===== config.mk =====
export PLATFORM = ihp-sg13g2
export DESIGN_NAME = forward_stall_unit
export DESIGN_NICKNAME = d
export VERILOG_FILES = /design/src/rtl/forward_stall_unit.sv
export SDC_FILE = /design/constraint.sdc
export NUM_CORES = 1
export LEC_CHECK = 0
export ABC_AREA = 1
export BUFFER_PORTS_ARGS = -buffer_cell sg13g2_buf_2
export CAP_MARGIN = 20
export CORE_MARGIN = 20
export CORE_UTILIZATION = 56
export DETAILED_ROUTE_END_ITERATION = 6
export PLACE_DENSITY = 0.86
export RECOVER_POWER = 100
export SLEW_MARGIN = 5
export SYNTH_ARGS = -nofsm -noshare
export SYNTH_HDL_FRONTEND = slang
export SYNTH_SLANG_ARGS = --single-unit

===== constraint.sdc =====
create_clock -name CLK -period 1.72 [get_ports CLK]
set_clock_uncertainty 0.15 [all_clocks]
set_input_delay 0.086 -clock CLK [delete_from_list [all_inputs] [get_ports CLK]]
set_output_delay 0.086 -clock CLK [all_outputs]
set_load 0.01 [all_outputs]

===== src/rtl/forward_stall_unit.sv =====
// Operand forwarding, WB-to-ID bypass and stall generation for an in-order
// pipeline. It also tracks a single outstanding multi-cycle mul/div operation.
module forward_stall_unit #(
  parameter int ADDR_W   = 5,
  parameter int MD_LAT   = 32,
  parameter int ZERO_FWD = 0
) (
  input  logic              CLK,
  input  logic              RESET,
  input  logic [ADDR_W-1:0] ID_RS1,
  input  logic [ADDR_W-1:0] ID_RS2,
  input  logic              ID_USE1,
  input  logic              ID_USE2,
  input  logic              ID_MD,
  input  logic [ADDR_W-1:0] EX_RD,
  input  logic [ADDR_W-1:0] MEM_RD,
  input  logic [ADDR_W-1:0] WB_RD,
  input  logic              EX_WE,
  input  logic              MEM_WE,
  input  logic              WB_WE,
  input  logic              EX_LOAD,
  input  logic              MD_START,
  input  logic [ADDR_W-1:0] MD_RD,
  output logic [1:0]        FWD1_SEL,
  output logic [1:0]        FWD2_SEL,
  output logic              ID1_BYP,
  output logic              ID2_BYP,
  output logic              STALL,
  output logic              MD_BUSY,
  output logic              MD_DONE,
  output logic              MD_OVERRUN
);

  localparam int CNT_W = $clog2(MD_LAT + 1);

  logic [CNT_W-1:0]  cnt_q, cnt_d;
  logic [ADDR_W-1:0] pend_rd_q, pend_rd_d;
  logic              md_done_q, md_done_d;
  logic              overrun_q, overrun_d;
  logic [1:0]        fwd1_q, fwd1_d;
  logic [1:0]        fwd2_q, fwd2_d;
  logic              load_haz, md_haz;

  // Register 0 is hard-wired to zero unless ZERO_FWD asks for it to match.
  function automatic logic match(input logic [ADDR_W-1:0] a,
                                 input logic [ADDR_W-1:0] b);
    return (a == b) && ((ZERO_FWD != 0) || (a != '0));
  endfunction

  // The EX producer is newer than the MEM producer, so it wins. A load in EX
  // has no data yet; that case is handled by the stall.
  function automatic logic [1:0] fwd_sel(input logic use_rs,
                                         input logic [ADDR_W-1:0] rs);
    if (use_rs && EX_WE && !EX_LOAD && match(EX_RD, rs))
      return 2'b10;
    else if (use_rs && MEM_WE && match(MEM_RD, rs))
      return 2'b01;
    else
      return 2'b00;
  endfunction

  // Combinational bypass and hazard detection
  always_comb begin
    ID1_BYP  = WB_WE && match(WB_RD, ID_RS1);
    ID2_BYP  = WB_WE && match(WB_RD, ID_RS2);
    MD_BUSY  = (cnt_q != '0);
    load_haz = EX_LOAD && EX_WE &&
               ((ID_USE1 && match(EX_RD, ID_RS1)) ||
                (ID_USE2 && match(EX_RD, ID_RS2)));
    md_haz   = (MD_BUSY || md_done_q) &&
               (ID_MD || (ID_USE1 && match(pend_rd_q, ID_RS1)) ||
                         (ID_USE2 && match(pend_rd_q, ID_RS2)));
    STALL    = load_haz || md_haz;
  end

  // Next-state for the forwarding selects and the mul/div tracker
  always_comb begin
    fwd1_d    = 2'b00;
    fwd2_d    = 2'b00;
    cnt_d     = cnt_q;
    pend_rd_d = pend_rd_q;
    md_done_d = (cnt_q == CNT_W'(1));
    overrun_d = overrun_q;
    // A stalled edge injects a bubble into EX, which must not forward.
    if (!STALL) begin
      fwd1_d = fwd_sel(ID_USE1, ID_RS1);
      fwd2_d = fwd_sel(ID_USE2, ID_RS2);
    end
    if (cnt_q != '0) begin
      cnt_d = cnt_q - CNT_W'(1);
      if (MD_START)
        overrun_d = 1'b1;
    end else if (MD_START) begin
      // Also taken in the done cycle, which replaces the old destination.
      cnt_d     = CNT_W'(MD_LAT);
      pend_rd_d = MD_RD;
    end else if (md_done_q) begin
      pend_rd_d = '0;
    end
  end

  // State registers; reset aborts any outstanding mul/div
  always_ff @(posedge CLK or posedge RESET) begin
    if (RESET) begin
      fwd1_q    <= 2'b00;
      fwd2_q    <= 2'b00;
      cnt_q     <= '0;
      pend_rd_q <= '0;
      md_done_q <= 1'b0;
      overrun_q <= 1'b0;
    end else begin
      fwd1_q    <= fwd1_d;
      fwd2_q    <= fwd2_d;
      cnt_q     <= cnt_d;
      pend_rd_q <= pend_rd_d;
      md_done_q <= md_done_d;
      overrun_q <= overrun_d;
    end
  end

  assign FWD1_SEL   = fwd1_q;
  assign FWD2_SEL   = fwd2_q;
  assign MD_DONE    = md_done_q;
  assign MD_OVERRUN = overrun_q;

endmodule


# After elaboration in Yosys (flattened, before gate mapping)
# Cells that the tools add are included.
classes:
  addsub: 1
  eq_ne: 9
  n_mux: 10
  bitwise_logic: 1
  n_reduce_logical: 42
op_table:
  columns: ["operator", "count"]
  rows:
  - ["equality test 5 bit", 8]
  - ["logical AND 1 bit", 27]
  - ["nonzero test 5 bit", 4]
  - ["2-to-1 mux 6 bit", 2]
  - ["2-to-1 mux 5 bit", 2]
  - ["2-to-1 mux 2 bit", 4]
  - ["equality test 6 x 1 -> 1 bit (second input constant)", 1]
  - ["nonzero test 6 bit", 1]
  - ["subtractor 6 x 1 -> 6 bit (second input constant)", 1]
  - ["logical OR 1 bit", 5]
  - ["AND reduction 2 bit", 2]
  - ["nonzero test 2 bit", 2]
  - ["2-to-1 mux 1 bit", 2]
  - ["zero test 1 bit", 1]
  - ["inverter 1 bit", 1]
totals:
  ff_bits: 17
  in_bits: 40
  output_inout_bits: 10

# Logic depth before layout (Yosys ltp)
# Gate-level depths: netlist of run 1.
logic_depth:
  depth_word: 8
  mapped_depth: 11
  depth_no_buf: 11

# Least setup slack after synthesis of run 1
# OpenSTA, ideal clock, no wires.
synth_timing:
  path_type: "register to register"
  start: "reg cnt_q[4]"
  end: "reg fwd1_q[0] (netlist: FWD1_SEL[0])"
  setup_time_ps: 123
  arrival_time_ps: 696
  t_required_ps: 1447
  setup_slack_ps: 751
  stages_incl_launch_ff: 8
  path_buffers: 0
  synth_period_minus_slack_ps: 969
  cell_sequence: "dfrbpq_1 -> nor3_2 -> inv_1 -> nor2_2 -> nand2b_1 -> nand2_2 -> nand2_2 -> nor2b_1"
synth_via:
  elab_chain_cells: 5
synth_rtl:
  columns: ["element", "line_no", "source"]
  rows:
  - ["from (decl)", "36", "logic [CNT_W-1:0] cnt_q, cnt_d;"]
  - ["from (signal assigned)", "114", "cnt_q <= cnt_d;"]
  - ["nonzero test 6 bit", "66", "MD_BUSY = (cnt_q != '0);"]
  - ["logical OR 1 bit", "70", "md_haz = (MD_BUSY || md_done_q) &&"]
  - ["logical AND 1 bit", "70", null]
  - ["logical OR 1 bit", "73", "STALL = load_haz || md_haz;"]
  - ["net STALL", "28", "output logic STALL,"]
  - ["2-to-1 mux 2 bit", "85", "if (!STALL) begin"]
  - ["net fwd1_d[0]", "40", "logic [1:0] fwd1_q, fwd1_d;"]
  - ["to (signal assigned)", "112", "fwd1_q <= fwd1_d;"]
  - ["to (decl)", "40", null]
# The timed path passes the listed nets, and every way through them passes these cells.
# A chain may end at the register's enable or synchronous reset.

# Worst setup path in the final report of run 1
layout_timing:
  start: "reg cnt_q[1]"
  end: "reg pend_rd_q[4]"
layout_via:
  elab_chain_cells: 3
layout_rtl:
  columns: ["element", "line_no", "source"]
  rows:
  - ["nonzero test 6 bit", "89", "if (cnt_q != '0) begin"]
  - ["inverter 1 bit (no line)", null, null]
  - ["AND reduction 2 bit (no line)", null, null]
  - ["to (signal assigned)", "115", "pend_rd_q <= pend_rd_d;"]
  - ["to (decl)", "37", "logic [ADDR_W-1:0] pend_rd_q, pend_rd_d;"]
# Every way passes these cells.

==> results of run 1 <==
-- final timing paths --
| path | start | cells past startpoint | endpoint |
|---|---|---|---|
| min in group asynchronous | RESET | 2 | pend_rd_q[2] |
| max in group asynchronous | RESET | 3 | cnt_q[3] |
| hold / removal | EX_LOAD | 4 | FWD1_SEL[1] |
| hold reg to reg | cnt_q[2] | 1 | MD_DONE |
| setup reg to reg | cnt_q[1] | 7 | pend_rd_q[4] |
| setup / recovery | cnt_q[1] | 7 | pend_rd_q[4] |
-- worst max-delay path, cell delays in order (launching register included) --
cell	delay, ns
dfrbpq_1	0.21
nor2_1	0.14
nand2_2	0.10
nor2_2	0.14
o21ai_1	0.16
nand2_1	0.07
o21ai_1	0.05
dlygate4sd3_1	0.38
-- area by class of cell --
| cell class | instances | area, um^2 |
|---|---|---|
| Timing Repair Buffer | 61 | 604 |
| Inverter | 33 | 196 |
| Multi-Input combinational cell | 154 | 1420 |
| Fill cell | 201 | 858 |
| Clock inverter | 3 | 16.3 |
| Sequential cell | 17 | 833 |
| Clock buffer | 5 | 45.4 |
-- sequential cells by signal (all words and copies together) (netlist names) --
register    flops
MD_OVERRUN      1
cnt_q           6
pend_rd_q       5
MD_DONE         1
FWD1_SEL        2
FWD2_SEL        2
-- repair_timing --
action | CTS | global route
endpoints found under the hold margin | 7 | 0
gates resized for setup | 0 | 0
hold buffers | 10 | 0
-- per-layer routing --
layer / routed length, um / GRT usage [%]
Metal4: 224 / 0
Metal5: 0 / 0
Metal2: 3300 / 22.1
Metal3: 2480 / 11.8
-- logic make-up after synthesis --
group	count (synthesis)	share of synthesized area (%)
AND/OR/NAND/NOR	113	39.0
XOR/XNOR	17	10.0
buffers and inverters	33	7.96
AO/OA/AOI/OAI	24	9.14
flip-flops	17	33.9
-- cell usage after synthesis (all sizes together) --
cell / count
xor2: 10
a21oi: 3
nand2b: 4
nor4: 4
nor2: 22
and3: 1
a22oi: 2
nor3: 6
dfrbpq: 17
nand2: 49
xnor2: 7
a21o: 1
nand4: 4
o21ai: 18
inv: 33
nor2b: 11
nand3: 12
-- power groups by stage --
| stage | Clock, mW | Sequential [mW] | Combinational [mW] |
|---|---|---|---|
| after floorplan | 0 | 0.786 | 0.272 |
| after global placement | 0 | 0.802 | 0.376 |
| after detailed placement | 0 | 0.810 | 0.378 |
| after CTS | 0.156 | 0.799 | 0.448 |
| after global routing | 0.177 | 0.807 | 0.520 |
| final | 0.155 | 0.797 | 0.461 |
==> results.toml, run 1 <==
[clock_tree]
clock_path_buffers = 2
cts_buffers = 5
root_buffer = "buf_2"
cts_sinks = 17
htreeDepth = 2
clk_latency_ns = 0.18
clkTransAtPathRegs_ns = 0.06
post-cts-setup-buffer-count = 0
cts_tree = "done"

[global_route]
grt_overflow = 0
grt_max_degree = 8
grt_pass1_vias = 1581
grt_usage_pct = 8.14
antenna_found_initial = 0
grt_pass1_wl_mm = 9.90

[layout]
syn2layout_area_growth_pct = 26.8
final_area_um2 = 3120
finish.utilization_pct = 78.4
nNetsFinal = 312
instances_no_fill = 273
final_cell_mix = "nand2_1 (45), buf_2 (44), inv_1 (31), nor2_1 (21), o21ai_1 (18)"
final_common_cell = "nand2_1"
diodes = 0
layout-drive-gt1-share_pct = 20.9

[synthesis]
synth_fp_nets = 244
syn_inst = 204
synth_top_cell_area_share_pct = 33.9
synthesis.area_um2 = 2460
ys_seq_area_share_pct = 33.9
synthDistinctLibCells = 23
synth_area_leader_cell = "dfrbpq_1"
avgSynthCellArea_um2 = 12.1
yosysWarningCount = 1
synth_seq_cells = 17
ys_top_cells_by_area = "dfrbpq_1 (34%), nand2_1 (13%), o21ai_1 (6.6%), inv_1 (6.2%), nor2_1 (5.9%)"

[pwr]
fin_total_pwr_mw = 1.41
p_leak_nw = 68.5
power_frac_clock_pct = 11.0
p_int_mw = 1.01
powerDensity_nw_per_um2 = 453
power_frac_seq_pct = 56.4
peakVddDrop_uv = 5680
sw_frac_of_total_pct = 28.9
netSwitchingPower_mw = 0.408
pwr-share-comb_pct = 32.6

[status]
status = "finished, final reports clean"

[sta]
drv_slew = 0
finalHoldViolations = 0
rsz0062_at_grt = "no"
worst_pin_slew_ns = 0.233
worst_slack_ns = 0.210
period_minus_slack_ns = 1.51
fmax_mhz = 662
hold_slack_ns = 0.0265
finalCritPeriodShare_pct = 87.8
relSlewSlack_pct = 90.7
drv_fanout = 0
setup_viol = 0
tns_ns = 0

[setup_path]
end_kind = "register"
r2r_setup_slack_ns = 0.21
cp.required_ns = 1.64
crit_type = "register to register"
crit_arrival_ns = 1.43
cp-start-kind = "register"
path_max_fanout = 5

[floorplan]
start_util_pct = 61.9
die_area_um2 = 11300
rows = 16
taps = 0
die_w_um = 106
die_h_um = 106
io_pins = 50
core-area_um2 = 3980

[route]
num_vias = 1510
drt_iter0_drc = 117
viasPerCell = 5.53
drc = 0
antenna_left = 0
routedWlPerCell_um = 22.0
finalWirelength_mm = 6.00
first_pass_iters = 4

[placed_design]
place_ws_ns = 0.641
numPortBuffers = 49
place.gp.congestion = 0.519
placed_area_um2 = 2920
dp.cells = 255
place_hpwl_mm = 4.68

[worst_hold_path]
min_path_type = "input pin to register"

[flow_run]
cap_violations = 0
No activity file was read; power rests on OpenSTA's default activity.
==> inputs of run 2 (changes only) <==
Settings changed: CORE_MARGIN 20 to 17, SLEW_MARGIN 5 to unset.
==> run 2 against run 1 <==
Routed wire length decreased by 7.6%. First-iteration DRC count decreased by 6.0%. Total power decreased by 1.1%. Via count decreased by 4.3%. Hold slack got worse by 0.0036 ns. Combinational power decreased by 3%. Worst setup slack improved by 0.013 ns. Flip-flop and latch count unchanged. Sequential power about the same. Largest power group unchanged.
==> results.toml, run 2 (same netlist as run 1, synthesis figures left out) <==
[placed_design]
placed_area_um2 = 2920
place_hpwl_mm = 4.40
numPortBuffers = 49
place.gp.congestion = 0.488

[floorplan]
die_area_um2 = 10100
core-area_um2 = 4230
die_h_um = 100
rows = 17
die_w_um = 100
taps = 0
start_util_pct = 58.2
io_pins = 50

[setup_path]
r2r_cells = 7
cp-start-kind = "register"
cp.required_ns = 1.64
r2r_setup_slack_ns = 0.22
crit_arrival_ns = 1.42
reg2reg_to = "pend_rd_q[3]"
critPathLaunch = "cnt_q[3]"
end_kind = "register"
crit_chain = "nor3_1 -> inv_1 -> nor2_2 -> o21ai_1 -> nand2_1 -> o21ai_1 -> dlygate4sd3_1"
crit_path_top_delay_cell = "dlygate4sd3_1"
path_max_fanout = 5
max_stage_delay_ns = 0.38
cpMostUsedCell = "o21ai_1"
crit_type = "register to register"
r2r-start = "cnt_q[3]"
crit_end = "pend_rd_q[3]"

[sta]
drv_slew = 0
drv_fanout = 0
fmax_mhz = 668
period_minus_slack_ns = 1.50
finalCritPeriodShare_pct = 87.1
worst_pin_slew_ns = 0.225
tns_ns = 0
hold_slack_ns = 0.0229
setup_viol = 0
finalHoldViolations = 0
rsz0062_at_grt = "no"
relSlewSlack_pct = 91.0

[route]
top_layer = "Metal4"
routedWlPerCell_um = 20.3
wl_metal4_um = 106
num_vias = 1445
first_pass_iters = 4
drt_iter0_drc = 110
antenna_left = 0
metal3WireLength_mm = 2.34
drc = 0
finalWirelength_mm = 5.55
metal2_length_mm = 3.11
viasPerCell = 5.27

[layout]
regMostFlops = "cnt_q"
layout-drive-gt1-share_pct = 20.1
syn2layout_area_growth_pct = 27.0
largest_reg_flops = 6
final_area_um2 = 3120
finish.utilization_pct = 73.9
nNetsFinal = 313
diodes = 0
final_common_cell = "nand2_1"
final_cell_mix = "nand2_1 (46), buf_2 (44), inv_1 (31), nor2_1 (21), o21ai_1 (18)"
reg_top3 = "cnt_q x6, pend_rd_q x5"

[global_route]
grt_usage_pct = 8.17
grt_max_degree = 9
grt_pass1_vias = 1477
grt_pass1_wl_mm = 9.01
antenna_found_initial = 0
grt_overflow = 0

[clock_tree]
cts_tree = "done"
cts_buffers = 5
clock_path_buffers = 2
cts_sinks = 17
htreeDepth = 2
clkTransAtPathRegs_ns = 0.07
clk_latency_ns = 0.19
root_buffer = "buf_2"

[pwr]
peakVddDrop_uv = 4880
p_int_mw = 1.00
sw_frac_of_total_pct = 28.2
fin_total_pwr_mw = 1.40
powerDensity_nw_per_um2 = 447
pwr-share-comb_pct = 32.1
netSwitchingPower_mw = 0.394
p_leak_nw = 80.6
power_frac_clock_pct = 11.1
power_frac_seq_pct = 56.8

[status]
status = "finished, final reports clean"

[worst_hold_path]
hp-start = "EX_LOAD"
min_path_type = "input pin to register"

[flow_run]
cap_violations = 0
==> run 2: cell types whose count changed in the layout (fill, tap and decap cells not counted), sizes merged <==
| cell | delta |
|---|---|
| dlygate4sd3 | +1 |
==> run 2: how the worst min path moves through the flow <==
stage,to,slack [ns],cells after the start
6_report,FWD1_SEL[1],0.02,4
5_1_grt,FWD1_SEL[1],0.007,4
4_1_cts,cnt_q[0],0.004,2
3_5_place_dp,MD_DONE,0.10,1
3_3_place_gp,MD_DONE,0.11,1
2_1_floorplan,pend_rd_q[3],0.05,2
==> run 2: layout make-up <==
| cell class | count | area, um^2 |
|---|---|---|
| multi-input cells | 154 | 1410 |
| flip-flops and latches | 17 | 833 |
| repair buffers | 62 | 621 |
| inverters | 33 | 196 |
| clock buffers | 5 | 45.4 |
| fillers | 245 | 1100 |
| clock inverters | 3 | 16.3 |
==> run 2: power groups by stage <==
| stage | sequential (mW) | combinational [mW] | clock, mW |
|---|---|---|---|
| CTS | 0.799 | 0.450 | 0.157 |
| floorplan | 0.786 | 0.272 | 0 |
| global placement | 0.806 | 0.372 | 0 |
| detailed placement | 0.805 | 0.386 | 0 |
| global route | 0.810 | 0.504 | 0.175 |
| finish | 0.794 | 0.448 | 0.155 |
==> run 2: stage by stage <==
stage | cells | setup WS [ns]
after floorplan | 204 | 0.751
after global placement | 255 | 0.610
after detailed placement | 255 | 0.604
after CTS | 273 | 0.291
after global routing | 274 | 0.0978
final | 274 | 0.223
==> run 2: timing repair <==
| item | in CTS | in global routing |
|---|---|---|
| endpoints found under the hold margin | 7 | 2 |
| setup buffers | 0 | 0 |
| resized for setup | 0 | 0 |
| hold buffers | 10 | 1 |
==> run 2: metal layers <==
metal	track usage (%)	up-vias
Metal1	-	798
Metal2	22.4	627
Metal3	11.7	20
Metal4	0	0
Metal5	0	-
==> run 2: critical path: cells and delay by family (launching register included) <==
| family | cells | cell delay [ns] |
|---|---|---|
| AO/OA/AOI/OAI | 2 | 0.21 |
| flip-flops | 1 | 0.21 |
| buffers and inverters | 2 | 0.46 |
| AND/OR/NAND/NOR | 3 | 0.34 |
==> inputs of run 3 (changes only) <==
Settings changed: CORE_UTILIZATION 56 to 48, CTS_BUF_LIST set to sg13g2_buf_4 sg13g2_buf_8, PLACE_DENSITY 0.86 to 0.75.
==> run 3 against run 2 <==
Die area up 11%. Critical path depth unchanged. Sequential share of layout area down 0.23 points. Largest power group unchanged. Non-clock buffer count unchanged. Flip-flop and latch count unchanged. Routed wire length down 1.4%. Design area up 0.87%.
==> results.toml, run 3 (same netlist as run 1, synthesis figures left out) <==
[status]
status = "finished, final reports clean"

[sta]
tns_ns = 0
drv_fanout = 0
relSlewSlack_pct = 90.7
worst_pin_slew_ns = 0.234
worst_slack_ns = 0.229
rsz0062_at_grt = "no"
drv_slew = 0
period_minus_slack_ns = 1.49
setup_viol = 0
fmax_mhz = 671
finalHoldViolations = 0
finalCritPeriodShare_pct = 86.7

[worst_hold_path]
min_to = "FWD2_SEL[1]"
hp-start = "EX_LOAD"
min_path_type = "input pin to register"
worstHoldPathCells = 4

[clock_tree]
root_buffer = "buf_4"
cts_resized = 0
clk_latency_ns = 0.18
cts_sinks = 17
clock_path_buffers = 2
cts_buffers = 5
clkTransAtPathRegs_ns = 0.04
hold_buffers = 11
htreeDepth = 2
cts_tree = "done"
post-cts-setup-buffer-count = 0

[setup_path]
r2r_cells = 7
cp-start-kind = "register"
cp.required_ns = 1.64
path_max_fanout = 5
reg2reg_to = "pend_rd_q[4]"
r2r-start = "cnt_q[4]"
crit_type = "register to register"
end_kind = "register"
r2r_setup_slack_ns = 0.23
crit_arrival_ns = 1.41

[route]
metal2_length_mm = 2.97
num_vias = 1455
finalWirelength_mm = 5.47
antenna_left = 0
drt_iter0_drc = 86
viasPerCell = 5.31
metal3WireLength_mm = 2.42
routedWlPerCell_um = 20.0
drc = 0
first_pass_iters = 4
wl_metal4_um = 73

[global_route]
grt_pass1_vias = 1491
grt_usage_pct = 7.17
antenna_found_initial = 0
grt_overflow = 0
grt_max_degree = 9
grt_pass1_wl_mm = 8.83

[layout]
final_cell_mix = "nand2_1 (46), buf_2 (39), inv_1 (31), nor2_1 (21), o21ai_1 (18)"
layout-drive-gt1-share_pct = 20.1
final_common_cell = "nand2_1"
syn2layout_area_growth_pct = 28.1
largest_reg_flops = 6
diodes = 0
nNetsFinal = 313
reg_top3 = "cnt_q x6, pend_rd_q x5"
nFillCells = 285
regMostFlops = "cnt_q"

[floorplan]
core-area_um2 = 4830
start_util_pct = 50.9
io_pins = 50
taps = 0
rows = 18
die_h_um = 106
die_w_um = 106
die_area_um2 = 11200

[pwr]
peakVddDrop_uv = 5070
powerDensity_nw_per_um2 = 461
p_leak_nw = 119

[flow_run]
cap_violations = 0

[placed_design]
place_hpwl_mm = 4.35
place.gp.congestion = 0.497
numPortBuffers = 49
place_ws_ns = 0.604
## run 3: per-layer routing
metal | vias up | track usage [%] | part of all wire (%)
Metal2 | 638 | 18.4 | 54
Metal5 | - | 0 | 0
Metal4 | 0 | 0 | 1.3
Metal1 | 802 | - | -
Metal3 | 15 | 11.2 | 44
## run 3: metrics by stage
stage	total power [mW]	hold slack (ns)	instance area (um^2)	utilization [%]	instances
after floorplan	1.06	0.0464	2460	-	204
after global placement	1.18	0.109	2920	60.4	255
after detailed placement	1.19	0.0955	2920	60.4	255
after CTS	1.47	0.0349	3190	66.0	274
after global routing	1.55	0.0401	3150	65.2	274
final	1.45	0.0349	3150	65.2	274
## run 3: worst max-delay path by stage
| stage | start | end | slack, ns |
|---|---|---|---|
| after floorplan | cnt_q[4] | FWD1_SEL[0] | 0.75 |
| after global placement | ID_RS1[3] | FWD1_SEL[0] | 0.59 |
| after detailed placement | ID_RS1[3] | FWD1_SEL[0] | 0.60 |
| after CTS | cnt_q[4] | pend_rd_q[3] | 0.30 |
| after global routing | cnt_q[4] | pend_rd_q[4] | 0.14 |
| final | cnt_q[4] | pend_rd_q[4] | 0.23 |
## run 3: report_power, final
group          switching [mW]  internal [mW]
registers              0.0802          0.715
clock network          0.0916          0.112
logic                   0.213          0.239
## run 3: layout make-up
| type | count | area (um^2) | share of cell area (%) |
|---|---|---|---|
| clock buffers | 5 | 72.6 | 2.30 |
| inverters | 33 | 196 | 6.22 |
| clock inverters | 3 | 16.3 | 0.518 |
| multi-input cells | 154 | 1410 | 44.8 |
| repair buffers | 62 | 621 | 19.7 |
| flip-flops and latches | 17 | 833 | 26.4 |
## run 3: worst max-delay path, cell delays in order, from the launching register on
cell           delay [ns]
dfrbpq_1             0.21
nor3_1               0.15
inv_1                0.08
nor2_2               0.12
o21ai_1              0.15
nand2_1              0.07
o21ai_1              0.05
dlygate4sd3_1        0.38
